--- src/rtl/dmem_port_arbiter_if.sv ---
// Bundles both requester ports and the DataMemory control/data bus of the arbiter.
// Latency: none, wires only.
// Backpressure: req/ack per requester; req stays high until its ack pulse.
interface dmem_port_arbiter_if #(
    parameter int AW = 64,
    parameter int DW = 64
);
    // Requester port 0 (CPU load/store path)
    logic          req0;
    logic          we0;
    logic [AW-1:0] addr0;
    logic [DW-1:0] wdata0;
    logic          ack0;
    logic [DW-1:0] rdata0;

    // Requester port 1 (loader/debug/DMA)
    logic          req1;
    logic          we1;
    logic [AW-1:0] addr1;
    logic [DW-1:0] wdata1;
    logic          ack1;
    logic [DW-1:0] rdata1;

    // DataMemory side
    logic          mem_read;
    logic          mem_write;
    logic [AW-1:0] mem_addr;
    logic [DW-1:0] mem_wdata;
    logic [DW-1:0] mem_rdata;

    // Status
    logic          busy;
    logic          grant_id;

    // Requesters plus the memory model drive this side
    modport master (
        output req0, we0, addr0, wdata0,
        output req1, we1, addr1, wdata1,
        output mem_rdata,
        input  ack0, rdata0, ack1, rdata1,
        input  mem_read, mem_write, mem_addr, mem_wdata,
        input  busy, grant_id
    );

    // The arbiter sits on this side
    modport slave (
        input  req0, we0, addr0, wdata0,
        input  req1, we1, addr1, wdata1,
        input  mem_rdata,
        output ack0, rdata0, ack1, rdata1,
        output mem_read, mem_write, mem_addr, mem_wdata,
        output busy, grant_id
    );
endinterface

--- src/rtl/dmem_port_arbiter.sv ---
// Round-robin arbiter sharing one single-port data memory between two req/ack requesters.
// Latency: grant at edge k, memory controls held MEM_LAT cycles, ack pulses in cycle k+MEM_LAT+1.
// Backpressure: one access in flight; requests seen only in IDLE, the loser waits at most one access.
module dmem_port_arbiter #(
    parameter int AW      = 64,
    parameter int DW      = 64,
    parameter int MEM_LAT = 1
) (
    input  logic                CLK,
    input  logic                Reset_L,
    dmem_port_arbiter_if.slave  bus
);

    // Counter only has to hold MEM_LAT-1; keep at least one bit for MEM_LAT=1.
    localparam int CW = (MEM_LAT > 1) ? $clog2(MEM_LAT) : 1;

    typedef enum logic [1:0] {
        IDLE   = 2'd0,
        ACCESS = 2'd1,
        DONE   = 2'd2
    } state_t;

    state_t        state_q,     state_d;
    logic [CW-1:0] cnt_q,       cnt_d;
    logic          ack0_q,      ack0_d;
    logic          ack1_q,      ack1_d;
    logic [DW-1:0] rdata0_q,    rdata0_d;
    logic [DW-1:0] rdata1_q,    rdata1_d;
    logic          mem_read_q,  mem_read_d;
    logic          mem_write_q, mem_write_d;
    logic [AW-1:0] mem_addr_q,  mem_addr_d;
    logic [DW-1:0] mem_wdata_q, mem_wdata_d;
    logic          grant_id_q,  grant_id_d;

    logic          winner;
    logic          sel_we;
    logic [AW-1:0] sel_addr;
    logic [DW-1:0] sel_wdata;

    // Next-state, grant selection and memory-control sequencing
    always_comb begin
        state_d     = state_q;
        cnt_d       = cnt_q;
        ack0_d      = 1'b0;
        ack1_d      = 1'b0;
        rdata0_d    = rdata0_q;
        rdata1_d    = rdata1_q;
        mem_read_d  = mem_read_q;
        mem_write_d = mem_write_q;
        mem_addr_d  = mem_addr_q;
        mem_wdata_d = mem_wdata_q;
        grant_id_d  = grant_id_q;

        // On a tie the port that did not own the last access wins.
        if (bus.req0 && bus.req1) begin
            winner = ~grant_id_q;
        end else begin
            winner = bus.req1;
        end
        sel_we    = winner ? bus.we1    : bus.we0;
        sel_addr  = winner ? bus.addr1  : bus.addr0;
        sel_wdata = winner ? bus.wdata1 : bus.wdata0;

        case (state_q)
            IDLE: begin
                if (bus.req0 || bus.req1) begin
                    mem_addr_d  = sel_addr;
                    mem_wdata_d = sel_wdata;
                    mem_read_d  = ~sel_we;
                    mem_write_d = sel_we;
                    grant_id_d  = winner;
                    cnt_d       = CW'(MEM_LAT - 1);
                    state_d     = ACCESS;
                end
            end
            ACCESS: begin
                if (cnt_q != '0) begin
                    cnt_d = cnt_q - CW'(1);
                end else begin
                    // Memory read is combinational: capture on the last held cycle.
                    if (mem_read_q) begin
                        if (grant_id_q) rdata1_d = bus.mem_rdata;
                        else            rdata0_d = bus.mem_rdata;
                    end
                    mem_read_d  = 1'b0;
                    mem_write_d = 1'b0;
                    if (grant_id_q) ack1_d = 1'b1;
                    else            ack0_d = 1'b1;
                    state_d     = DONE;
                end
            end
            DONE: begin
                state_d = IDLE;
            end
            default: begin
                state_d     = IDLE;
                mem_read_d  = 1'b0;
                mem_write_d = 1'b0;
            end
        endcase
    end

    // State and registered outputs; reset drops memory controls immediately
    always_ff @(posedge CLK or negedge Reset_L) begin
        if (!Reset_L) begin
            state_q     <= IDLE;
            cnt_q       <= '0;
            ack0_q      <= 1'b0;
            ack1_q      <= 1'b0;
            rdata0_q    <= '0;
            rdata1_q    <= '0;
            mem_read_q  <= 1'b0;
            mem_write_q <= 1'b0;
            mem_addr_q  <= '0;
            mem_wdata_q <= '0;
            grant_id_q  <= 1'b1;
        end else begin
            state_q     <= state_d;
            cnt_q       <= cnt_d;
            ack0_q      <= ack0_d;
            ack1_q      <= ack1_d;
            rdata0_q    <= rdata0_d;
            rdata1_q    <= rdata1_d;
            mem_read_q  <= mem_read_d;
            mem_write_q <= mem_write_d;
            mem_addr_q  <= mem_addr_d;
            mem_wdata_q <= mem_wdata_d;
            grant_id_q  <= grant_id_d;
        end
    end

    assign bus.ack0      = ack0_q;
    assign bus.ack1      = ack1_q;
    assign bus.rdata0    = rdata0_q;
    assign bus.rdata1    = rdata1_q;
    assign bus.mem_read  = mem_read_q;
    assign bus.mem_write = mem_write_q;
    assign bus.mem_addr  = mem_addr_q;
    assign bus.mem_wdata = mem_wdata_q;
    assign bus.busy      = (state_q != IDLE);
    assign bus.grant_id  = grant_id_q;

endmodule

--- src/flat_wrapper.sv ---
// flat-port wrapper written by rule: the top's interface ports become plain ports
module dmem_port_arbiter_flat 
#(
    parameter int AW      = 64,
    parameter int DW      = 64,
    parameter int MEM_LAT = 1
)
  (CLK, Reset_L, bus_req0, bus_we0, bus_addr0, bus_wdata0, bus_req1, bus_we1, bus_addr1, bus_wdata1, bus_mem_rdata, bus_ack0, bus_rdata0, bus_ack1, bus_rdata1, bus_mem_read, bus_mem_write, bus_mem_addr, bus_mem_wdata, bus_busy, bus_grant_id);
  dmem_port_arbiter_if #(.AW(AW), .DW(DW)) bus_i ();
  input  logic CLK;
  input  logic Reset_L;
  input wire logic [$bits(bus_i.req0)-1:0] bus_req0;
  input wire logic [$bits(bus_i.we0)-1:0] bus_we0;
  input wire logic [$bits(bus_i.addr0)-1:0] bus_addr0;
  input wire logic [$bits(bus_i.wdata0)-1:0] bus_wdata0;
  input wire logic [$bits(bus_i.req1)-1:0] bus_req1;
  input wire logic [$bits(bus_i.we1)-1:0] bus_we1;
  input wire logic [$bits(bus_i.addr1)-1:0] bus_addr1;
  input wire logic [$bits(bus_i.wdata1)-1:0] bus_wdata1;
  input wire logic [$bits(bus_i.mem_rdata)-1:0] bus_mem_rdata;
  output wire logic [$bits(bus_i.ack0)-1:0] bus_ack0;
  output wire logic [$bits(bus_i.rdata0)-1:0] bus_rdata0;
  output wire logic [$bits(bus_i.ack1)-1:0] bus_ack1;
  output wire logic [$bits(bus_i.rdata1)-1:0] bus_rdata1;
  output wire logic [$bits(bus_i.mem_read)-1:0] bus_mem_read;
  output wire logic [$bits(bus_i.mem_write)-1:0] bus_mem_write;
  output wire logic [$bits(bus_i.mem_addr)-1:0] bus_mem_addr;
  output wire logic [$bits(bus_i.mem_wdata)-1:0] bus_mem_wdata;
  output wire logic [$bits(bus_i.busy)-1:0] bus_busy;
  output wire logic [$bits(bus_i.grant_id)-1:0] bus_grant_id;
  assign bus_i.req0 = bus_req0;
  assign bus_i.we0 = bus_we0;
  assign bus_i.addr0 = bus_addr0;
  assign bus_i.wdata0 = bus_wdata0;
  assign bus_i.req1 = bus_req1;
  assign bus_i.we1 = bus_we1;
  assign bus_i.addr1 = bus_addr1;
  assign bus_i.wdata1 = bus_wdata1;
  assign bus_i.mem_rdata = bus_mem_rdata;
  assign bus_ack0 = bus_i.ack0;
  assign bus_rdata0 = bus_i.rdata0;
  assign bus_ack1 = bus_i.ack1;
  assign bus_rdata1 = bus_i.rdata1;
  assign bus_mem_read = bus_i.mem_read;
  assign bus_mem_write = bus_i.mem_write;
  assign bus_mem_addr = bus_i.mem_addr;
  assign bus_mem_wdata = bus_i.mem_wdata;
  assign bus_busy = bus_i.busy;
  assign bus_grant_id = bus_i.grant_id;
  dmem_port_arbiter #(.AW(AW), .DW(DW), .MEM_LAT(MEM_LAT)) u_core (.CLK(CLK), .Reset_L(Reset_L), .bus(bus_i));
endmodule
--- config.mk ---
export PLATFORM = asap7
export DESIGN_NAME = dmem_port_arbiter_flat
export DESIGN_NICKNAME = d
export VERILOG_FILES = /design/src/rtl/dmem_port_arbiter_if.sv /design/src/rtl/dmem_port_arbiter.sv /design/src/flat_wrapper.sv
export SDC_FILE = /design/constraint.sdc
export NUM_CORES = 1
export LEC_CHECK = 0
export BUFFER_PORTS_ARGS = -buffer_cell BUFx3_ASAP7_75t_R
export CORE_ASPECT_RATIO = 1.2
export CORE_MARGIN = 1
export CORE_UTILIZATION = 25
export CORNER = BC
export CTS_CLUSTER_SIZE = 14
export DETAILED_ROUTE_END_ITERATION = 10
export PLACE_DENSITY_LB_ADDON = 0.25
export SYNTH_ARGS = -nofsm -noshare
export SYNTH_HDL_FRONTEND = slang
export SYNTH_SLANG_ARGS = --single-unit
--- constraint.sdc ---
# times in ps, capacitances in fF
create_clock -name CLK -period 280 [get_ports CLK]
set_input_delay 14 -clock CLK [delete_from_list [all_inputs] [get_ports CLK]]
set_output_delay 14 -clock CLK [all_outputs]
set_load 1 [all_outputs]
# Word-level counts from Yosys, hierarchy flattened
# Cells that the tools add are included.
# Widths: inputs -> output; s select.
# op_classes
n_addsub,1
eq_ne,4
n_mux,21
bitwise_logic,4
n_reduce_logical,11
# ops
op,n
$mux 64,2
$mux 1,13
$reduce_and 4->1,2
$pmux 1 s3,2
$reduce_and 2->1,3
$mux 2,2
$not 1->1,4
$pmux 2 s2,1
$reduce_bool 2->1,2
$reduce_and 3->1,1
$eq 2x1->1 const B,1
$eq 2x2->1 const B,1
$logic_not 2->1,1
$ne 2x1->1 const B,1
$ne 2x2->1 const B,1
$pmux 1 s2,1
$logic_and 1x1->1,1
$logic_or 1x1->1,1
$sub 1x1->1 const B,1
# totals
reg_bits,264
in_bits,326
out_inout_bits,262
elab_cells,52

# Longest topological paths before layout
# Gate-level depths: netlist of run 1.
# depth
word_depth,6
depth_mapped,6
depth_no_buf,5

# Worst setup path before layout of run 1
# No wires, ideal clock.
# synth_path
path_kind,reg2reg
from,reg u_core.state_q[1]
to,reg u_core.rdata0_q[57] (netlist: u_core.bus.rdata0[57])
setup_time_ps,14.6
arrival_ps,163.7
required_ps,265.4
setup_slack_ps,101.7
stages_incl_launch_ff,7
n_path_buf,2
synth_period_minus_slack_ps,178.3
path_cell_list,DFFASRHQNx1 -> INVx1 -> OR4x1 -> BUFx3 -> BUFx3 -> NAND2x1 -> OA21x2
# synth_via
elab_chain_len,2
# synth_lines
element,line_no,text
"start, declared",dmem_port_arbiter.sv:23,"state_t state_q, state_d;"
"start signal, assigned",dmem_port_arbiter.sv:118,state_q <= state_d;
$eq 2x1->1,dmem_port_arbiter.sv:64,case (state_q)
$reduce_and 4->1 (no line),--,
"end signal, assigned",dmem_port_arbiter.sv:122,rdata0_q <= rdata0_d;
"end, declared",dmem_port_arbiter.sv:27,"logic [DW-1:0] rdata0_q, rdata0_d;"
# No other way between the ends.
# A chain may end at the register's enable or synchronous reset.

# Worst setup path in the final report of run 1
# layout_path
from,reg u_core.state_q[1]
to,reg u_core.rdata0_q[34] (netlist: u_core.bus.rdata0[34])
# The elaborated chain is that of the path after synthesis.

==> results of run 1 <==
==> cell usage in the layout, fill, tap and decap left out, types with 19 or more instances in the layout <==
master       count
BUFx16f         19
BUFx2         1026
INVx1          264
OA22x2         128
AO21x1         130
NAND2x1        129
OA21x2         129
AND2x2         130
BUFx3          612
DFFASRHQNx1    263
TIEHIx1        263
==> path summary, 6_finish.rpt <==
path / depth (start not counted) / slack (ps) / from / endpoint
worst min register to register: 2 / 49 / u_core.bus.rdata0[26] / u_core.bus.rdata0[26]
max in group asynchronous: 5 / 166 / Reset_L / u_core.bus.mem_addr[59]
worst max-delay path: 6 / 41 / u_core.state_q[1] / u_core.bus.rdata0[34]
worst min-delay path: 4 / -16 / bus_wdata1[5] / u_core.bus.mem_wdata[5]
worst max register to register: 6 / 41 / u_core.state_q[1] / u_core.bus.rdata0[34]
min in group asynchronous: 5 / 4 / Reset_L / u_core.bus.mem_wdata[22]
==> area by class of cell <==
| cell class | instances | area (sq um) | area share [%] |
|---|---|---|---|
| Inverter | 266 | 11.68 | 3.495 |
| Multi-Input combinational cell | 657 | 67.17 | 20.10 |
| Clock buffer | 23 | 6.853 | 2.051 |
| Tie cell | 263 | 11.50 | 3.442 |
| Clock inverter | 1 | 0.3791 | 0.1134 |
| Sequential cell | 263 | 99.70 | 29.83 |
| Tap cell | 220 | 6.415 | 1.920 |
| Timing Repair Buffer | 1653 | 130.5 | 39.05 |
==> metal layers <==
metal / track usage [%] / routed length (um)
M3: 16.04 / 3149
M6: 0 / 0
M2: 19.60 / 2417
M7: 0 / 0
M5: 2.645 / 289
M4: 3.787 / 878
==> report_power, final <==
group | internal, mW | total, mW | switching (mW) | leakage (nW)
Clock | 0.702 | 1.25 | 0.547 | 7.08
Sequential | 2.58 | 2.99 | 0.405 | 31.8
Combinational | 3.23 | 5.25 | 2.02 | 138
==> cell usage after synthesis <==
cell type / count / area, sq um
INVx1: 264 / 11.55
DFFASRHQNx1: 263 / 99.70
AO21x1: 131 / 11.46
AND2x2: 130 / 11.37
NAND2x1: 129 / 11.28
OA21x2: 129 / 13.17
OA22x2: 128 / 18.66
BUFx3: 33 / 2.887
BUFx2: 29 / 2.114
BUFx4f: 11 / 1.283
BUFx6f: 11 / 1.604
AND3x1: 2 / 0.1750
AOI21x1: 2 / 0.2333
INVx2: 2 / 0.1166
OR4x1: 2 / 0.2041
AO21x2: 1 / 0.1021
AO32x1: 1 / 0.1166
AOI221x1: 1 / 0.2041
NAND2x2: 1 / 0.1458
TIEHIx1: 1 / 0.04374
==> state kept, by name, indices dropped and copies added, names as in the netlist <==
| signal | cells |
|---|---|
| u_core.bus.ack0 | 1 |
| u_core.bus.grant_id | 1 |
| u_core.bus.mem_read | 1 |
| u_core.bus.rdata0 | 64 |
| u_core.bus.ack1 | 1 |
| u_core.bus.mem_addr | 64 |
| u_core.state_q | 2 |
| u_core.bus.mem_write | 1 |
| u_core.bus.mem_wdata | 64 |
| u_core.bus.rdata1 | 64 |
==> worst max-delay path: cells and delay by family, from the launching register on <==
family	cells	cell delay, ps
AOI/OAI and AO/OA	1	18
and+or+nand+nor	2	62
buffers and inverters	3	52
DFF	1	55
==> logic make-up (layout without fill, tap and decap cells) <==
logic type	after synthesis	after routing	synth area share (%)
AOI/OAI and AO/OA	393	393	23.57
other	1	263	0.02346
DFF	263	263	53.48
and+or+nand+nor	264	264	12.44
buffers and inverters	350	1943	10.49
==> repair_timing <==
action	4_1_cts	5_1_grt
hold endpoints to repair	324	131
gates resized for setup	0	0
hold buffers	467	559
==> out/summary.txt, run 1 <==
aggregate global routing overflow = 0
Total GRT Usage = 8.533%
starting density of the core = 25.21%
CP Class = reg2reg
clock latency on the worst-skew pair = 70 ps
Crit. End Element = flip-flop
crit path max fanout = 51
Crit-path slowest cell = DFFASRHQNx1
area delta synth->final = 79.27%
post-route ant nets = 0
dpl hpwl = 4560 um
DP Area = 252.2 sq um
core footprint = 739.4 sq um
max_cap viols = 0
drt first pass iters = 4
number of H-tree levels = 1
fillers = 3,514
Avg Vias per Cell = 5.877
nets = 3,452
Rel. slew slack = 19.90%
max incr delay on CP = 55 ps
Fin. Hold Viols = 58
CP Launch Type = flip-flop
Critical Path, Cell by Cell = INVx1, OR4x2, BUFx6f, NAND2x1, OA21x2, BUFx2
fmax = 4.187 GHz
DRC Markers = 0
gp weighted congestion = 0.5891
Leakage = 177.4 nW
Setup TNS = 0 ps
Final Power = 9.481 mW
count of cell types in the netlist = 20
clk sink count = 263
diode count = 0
first-pass GRT wire length = 9321 um
Hold Crit Class = in2reg
Synth warnings = 1
Routed wire per std cell = 2.013 um
Setup WS post-layout = 41.17 ps
I/O Buffers = 587
CTS tree = done
failing checks = negative hold slack
Cells after DPL = 2,296
setup repair bufs after CTS = 0
largest net degree at the start of global routing = 65
post-route cell area = 334.2 sq um
Clk pin slew, worst setup/hold paths = 11 ps
vias in the first global route = 16.34k
Detailed Route WL = 6736 um
die area = 859.3 sq um
WP data required = 333 ps
Rows = 110
Hold Slack = -15.59 ps
maximum clock insertion buffer count = 3
Final min period = 238.8 ps
CTS buffer count = 22
synthesized area = 186.4 sq um
flops & latches, synth = 263
die height = 31.91 um
Final Util = 45.20%
Peak VDD IR = 6.798 mV
Slew @ Worst Pin = 256.3 ps
Clock Skew = 4.864 ps
post-route insts no fill = 3,346
Gate Count Post-Synth = 1,271
iteration-0 DRC count of the detailed router = 315
# IOs = 588
post-synthesis sequential area ratio = 53.48%
fraction of layout cells with a size suffix above 1 = 66.25%
CTS root buffer = BUFx8
vias = 19.66k
RSZ-0062 raised after global routing = no
max-slew violations = 0
chip width = 26.93 um
Final period util = 85.30%
outcome = complete, but fails checks
final setup fails = 0
pre-CTS setup slack = 60.18 ps
Avg Inst Size Synth = 0.1467 sq um
worst path arrival time = 292 ps
Cell Pwr Density = 28,370 nW/um^2
Note: power is estimated with default switching activity, not from simulation.
==> run 2, diff against run 1 <==
--- a/config.mk
+++ b/config.mk
@@ -12,7 +12,6 @@
 export CORNER = BC
 export CTS_CLUSTER_SIZE = 14
 export DETAILED_ROUTE_END_ITERATION = 10
-export PLACE_DENSITY_LB_ADDON = 0.25
 export SYNTH_ARGS = -nofsm -noshare
 export SYNTH_HDL_FRONTEND = slang
 export SYNTH_SLANG_ARGS = --single-unit
==> run 2 against run 1 <==
  * The run still ends with negative hold slack unresolved
  * Global-route usage shrank 0.20 points
  * Register-to-register slack lost 21 ps
  * Combinational power is essentially flat
  * Setup slack lost 21 ps
  * Cell area shrank 0.24%
  * Clock skew grew 2.4 ps
  * Worst hold slack gained 1.9 ps
  * Critical endpoint is now u_core.bus.mem_wdata[51]
  * Largest power group unchanged
==> out/summary.txt, run 2 (same netlist as run 1, synthesis figures left out) <==
WP data required = 344 ps
Comb pwr share = 55.4%
Setup TNS = 0 ps
I/O Buffers = 587
die height = 31.91 um
Final period util = 92.66%
area delta synth->final = 78.84%
Total GRT Usage = 8.330%
aggregate global routing overflow = 0
iteration-0 DRC count of the detailed router = 366
worst path arrival time = 323 ps
die area = 859.3 sq um
maximum clock insertion buffer count = 3
outcome = complete, but fails checks
max-slew violations = 0
Rel. slew slack = 40.70%
pre-CTS setup slack = 63.87 ps
first-pass GRT wire length = 9174 um
switch share = 31.29%
most frequent cells in the layout = 1,021 x BUFx2, 611 x BUFx3, 264 x INVx1, 263 x DFFASRHQNx1, 263 x TIEHIx1
CP Launch Type = flip-flop
Final Power = 9.532 mW
CTS root buffer = BUFx8
final setup fails = 0
clock power share = 13.2%
internal power = 6.550 mW
core footprint = 739.4 sq um
Setup WS post-layout = 20.55 ps
crit path max fanout = 60
Cells after DPL = 2,293
Hold Slack = -13.73 ps
Routed wire per std cell = 2.048 um
fmax = 3.854 GHz
post-route ant nets = 0
fraction of layout cells with a size suffix above 1 = 66.16%
dpl hpwl = 4406 um
reg2reg setup slack = 21 ps
share of power burned in registers = 31.4%
max_cap viols = 0
failing checks = negative hold slack
clk sink count = 263
Peak VDD IR = 7.449 mV
Fin. Hold Viols = 43
clock latency on the worst-skew pair = 69 ps
vias in the first global route = 16.79k
RSZ-0062 raised after global routing = no
CTS tree = done
Slew @ Worst Pin = 189.8 ps
number of H-tree levels = 1
Clk pin slew, worst setup/hold paths = 11 ps
drt first pass iters = 4
gp weighted congestion = 0.5732
Avg Vias per Cell = 5.972
DP Area = 251.8 sq um
Clock Skew = 7.271 ps
Leakage = 176.9 nW
Detailed Route WL = 6836 um
vias = 19.94k
nets = 3,444
CTS buffer count = 22
chip width = 26.93 um
post-route cell area = 333.4 sq um
Rows = 110
Final min period = 259.5 ps
starting density of the core = 25.21%
diode count = 0
NetSw = 2.982 mW
# IOs = 588
post-route insts no fill = 3,338
CP Class = reg2reg
Cell Pwr Density = 28,590 nW/um^2
DRC Markers = 0
CTS resizes = 0
commonest non-fill, non-tap cell in the layout = BUFx2
Hold Crit Class = in2reg
largest net degree at the start of global routing = 64
Crit. End Element = flip-flop
==> run 2: cell type report <==
cell class	count	area [sq um]
Sequential cell	263	99.70
Fill cell	3190	406.0
Timing Repair Buffer	1645	129.7
Multi-Input combinational cell	657	67.17
Inverter	266	11.68
Tap cell	220	6.415
Tie cell	263	11.50
Clock buffer	24	7.173
==> run 2: critical path, cell delays in order (launching register included) <==
cell	delay (ps)
DFFASRHQNx1	56
NAND2x2	9
AO21x2	27
BUFx6f	21
AO21x1	36
BUFx2	15
OA22x2	18
BUFx2	14
==> run 2: final timing paths <==
check / from / to / cells after the start
max: u_core.state_q[1] / u_core.bus.mem_wdata[51] / 7
min: bus_wdata1[8] / u_core.bus.mem_wdata[8] / 4
max reg2reg: u_core.state_q[1] / u_core.bus.mem_wdata[51] / 7
min reg2reg: u_core.bus.grant_id / u_core.bus.ack0 / 1
max in group asynchronous: Reset_L / u_core.bus.rdata1[7] / 5
min in group asynchronous: Reset_L / u_core.bus.mem_addr[8] / 5
==> run 2: what timing repair did <==
| action | CTS | global route |
|---|---|---|
| setup buffers | 0 | 0 |
| endpoints found under the hold margin | 374 | 130 |
| hold buffers | 464 | 557 |
==> run 2: through the flow <==
stage	utilization, %	hold WS [ps]
finish	45.09	-13.73
global route	45.09	-19.01
CTS	39.60	-35.88
detailed placement	34.05	25.56
global placement	34.05	26.75
floorplan	-	-11.79
==> run 2: metal layers <==
metal,GRT usage [%],wire length [um],up-vias
M1,-,-,7422
M2,18.08,2294,10450
M3,16.40,3282,1724
M4,3.881,943,326
M5,2.579,314,8
M6,0,1,4
M7,0,0,-
==> run 2: power groups by stage <==
stage / Clock, mW / Sequential (mW) / Combinational, mW
2_1_floorplan: 0 / 2.95 / 2.63
3_3_place_gp: 0 / 3.00 / 4.14
3_5_place_dp: 0 / 3.00 / 4.17
4_1_cts: 1.28 / 2.98 / 4.65
5_1_grt: 1.32 / 3.03 / 5.49
6_report: 1.26 / 2.99 / 5.28
==> run 3, diff against run 2 <==
--- a/config.mk
+++ b/config.mk
@@ -6,7 +6,7 @@
 export NUM_CORES = 1
 export LEC_CHECK = 0
 export BUFFER_PORTS_ARGS = -buffer_cell BUFx3_ASAP7_75t_R
-export CORE_ASPECT_RATIO = 1.2
+export CORE_ASPECT_RATIO = 1.1
 export CORE_MARGIN = 1
 export CORE_UTILIZATION = 25
 export CORNER = BC
==> run 3 against run 2 <==
  * Combinational power hardly changed
  * Clock power hardly changed
  * The run still ends with negative hold slack unresolved
  * Count of clock-buffer cells in the layout stayed put
  * Critical path type unchanged
  * Non-clock buffer count is 25 higher
  * Maximum frequency is 1.4% lower
  * First-iteration DRC count is 18% lower
  * Core utilization is 0.58 points higher
==> out/summary.txt, run 3 (same netlist as run 1, synthesis figures left out) <==
outcome = complete, but fails checks
failing checks = negative hold slack
Most Frequent Cell on Critical Path = BUFx2
post-route ant nets = 0
maximum clock insertion buffer count = 3
nets = 3,469
vias in the first global route = 16.70k
die height = 30.64 um
pre-CTS setup slack = 62.89 ps
Slew @ Worst Pin = 218.1 ps
post-route insts no fill = 3,406
Hold Slack = -14.59 ps
iteration-0 DRC count of the detailed router = 300
Cell Pwr Density = 28,340 nW/um^2
DRC Markers = 0
commonest non-fill, non-tap cell in the layout = BUFx2
area delta synth->final = 80.40%
share of power burned in registers = 31.3%
max incr delay on CP = 56 ps
CP Class = reg2reg
chip width = 28.04 um
internal power = 6.540 mW
Crit. End Element = flip-flop
clock latency on the worst-skew pair = 70 ps
worst path buffer plus inverter count = 3
Total GRT Usage = 8.359%
crit path max fanout = 70
Final Power = 9.530 mW
Crit-path slowest cell = DFFASRHQNx1
Final period util = 93.98%
WP data required = 342 ps
setup repair bufs after CTS = 0
fraction of layout cells with a size suffix above 1 = 66.43%
Detailed Route WL = 6823 um
die area = 859.0 sq um
Avg Vias per Cell = 5.844
I/O Buffers = 587
Leakage = 177.7 nW
first-pass GRT wire length = 9214 um
CTS root buffer = BUFx8
CTS tree = done
max_cap viols = 0
max-slew violations = 0
Fin. Hold Viols = 41
Final min period = 263.2 ps
final setup fails = 0
core footprint = 736.4 sq um
vias = 19.91k
Cells after DPL = 2,337
CTS resizes = 0
drt first pass iters = 4
# IOs = 588
clock power share = 13.2%
starting density of the core = 25.32%
fmax = 3.800 GHz
NetSw = 2.990 mW
clk sink count = 263
Rows = 105
Comb pwr share = 55.4%
Clk pin slew, worst setup/hold paths = 11 ps
switch share = 31.38%
Critical Path, Cell by Cell = NAND2x2, AO21x2, BUFx6f, AO21x1, BUFx2, OA22x2, BUFx2
Setup WS post-layout = 16.84 ps
CP Launch Type = flip-flop
Rel. slew slack = 31.83%
number of H-tree levels = 1
most frequent cells in the layout = 1,045 x BUFx2, 615 x BUFx3, 264 x INVx1, 263 x DFFASRHQNx1, 263 x TIEHIx1
largest net degree at the start of global routing = 71
Peak VDD IR = 8.414 mV
CTS buffer count = 22
# hold bufs at CTS = 476
Routed wire per std cell = 2.003 um
gp weighted congestion = 0.5800
Hold Crit Class = in2reg
diode count = 0
worst path arrival time = 325 ps
largest delay contributor family on the critical path = compound AO/OA/AOI/OAI gates
RSZ-0062 raised after global routing = no
Clock Skew = 6.292 ps
dpl hpwl = 4523 um
aggregate global routing overflow = 0
Setup TNS = 0 ps
-- run 3: cell types whose count changed in the layout (fill, tap and decap cells not counted) --
cell,delta
BUFx2,+24
BUFx6f,-3
BUFx3,+4
-- run 3: final cells by class --
cell class,instances,area [sq um]
clock buffer,24,7.173
fill,3165,400.1
inverter,266,11.68
multi-input combinational,657,67.17
sequential,263,99.70
tap,263,7.669
tie,263,11.50
timing repair buffer,1670,131.4
-- run 3: through the flow --
| step | cell area (sq um) | utilization (%) |
|---|---|---|
| 2_1_floorplan | 197.9 | - |
| 3_3_place_gp | 252.9 | 34.35 |
| 3_5_place_dp | 252.9 | 34.35 |
| 4_1_cts | 294.8 | 40.04 |
| 5_1_grt | 336.3 | 45.67 |
| 6_report | 336.3 | 45.67 |
-- run 3: tightest hold or removal path, cell delays in order --
cell	delay (ps)
BUFx3	10
AO21x1	14
OA22x2	17
BUFx2	13
-- run 3: path summary, 6_finish.rpt --
| check | start | endpoint | slack [ps] | depth (start not counted) |
|---|---|---|---|---|
| max | u_core.state_q[0] | u_core.bus.mem_addr[0] | 17 | 7 |
| min | bus_addr1[54] | u_core.bus.mem_addr[54] | -15 | 4 |
| max reg2reg | u_core.state_q[0] | u_core.bus.mem_addr[0] | 17 | 7 |
| min reg2reg | u_core.bus.rdata0[61] | u_core.bus.rdata0[61] | 49 | 2 |
| max in group asynchronous | Reset_L | u_core.bus.grant_id | 143 | 5 |
| min in group asynchronous | Reset_L | u_core.bus.mem_addr[19] | 6 | 5 |
-- run 3: routing by layer --
| metal | part of all wire [%] | track usage, % | wire [um] | vias up |
|---|---|---|---|---|
| M5 | 4.9 | 2.885 | 335 | 2 |
| M2 | 33 | 17.89 | 2235 | 10470 |
| M6 | 0 | 0 | 0 | 0 |
| M3 | 49 | 16.63 | 3317 | 1637 |
| M7 | 0 | 0 | 0 | - |
| M1 | - | - | - | 7472 |
| M4 | 14 | 3.618 | 934 | 328 |
-- run 3: power groups by stage --
stage                     clock, mW  sequential [mW]  combinational, mW
after floorplan                   0             2.95               2.63
after global placement            0             3.00               4.15
after detailed placement          0             3.00               4.18
after CTS                      1.28             2.98               4.65
after global routing           1.32             3.02               5.48
final                          1.26             2.99               5.28
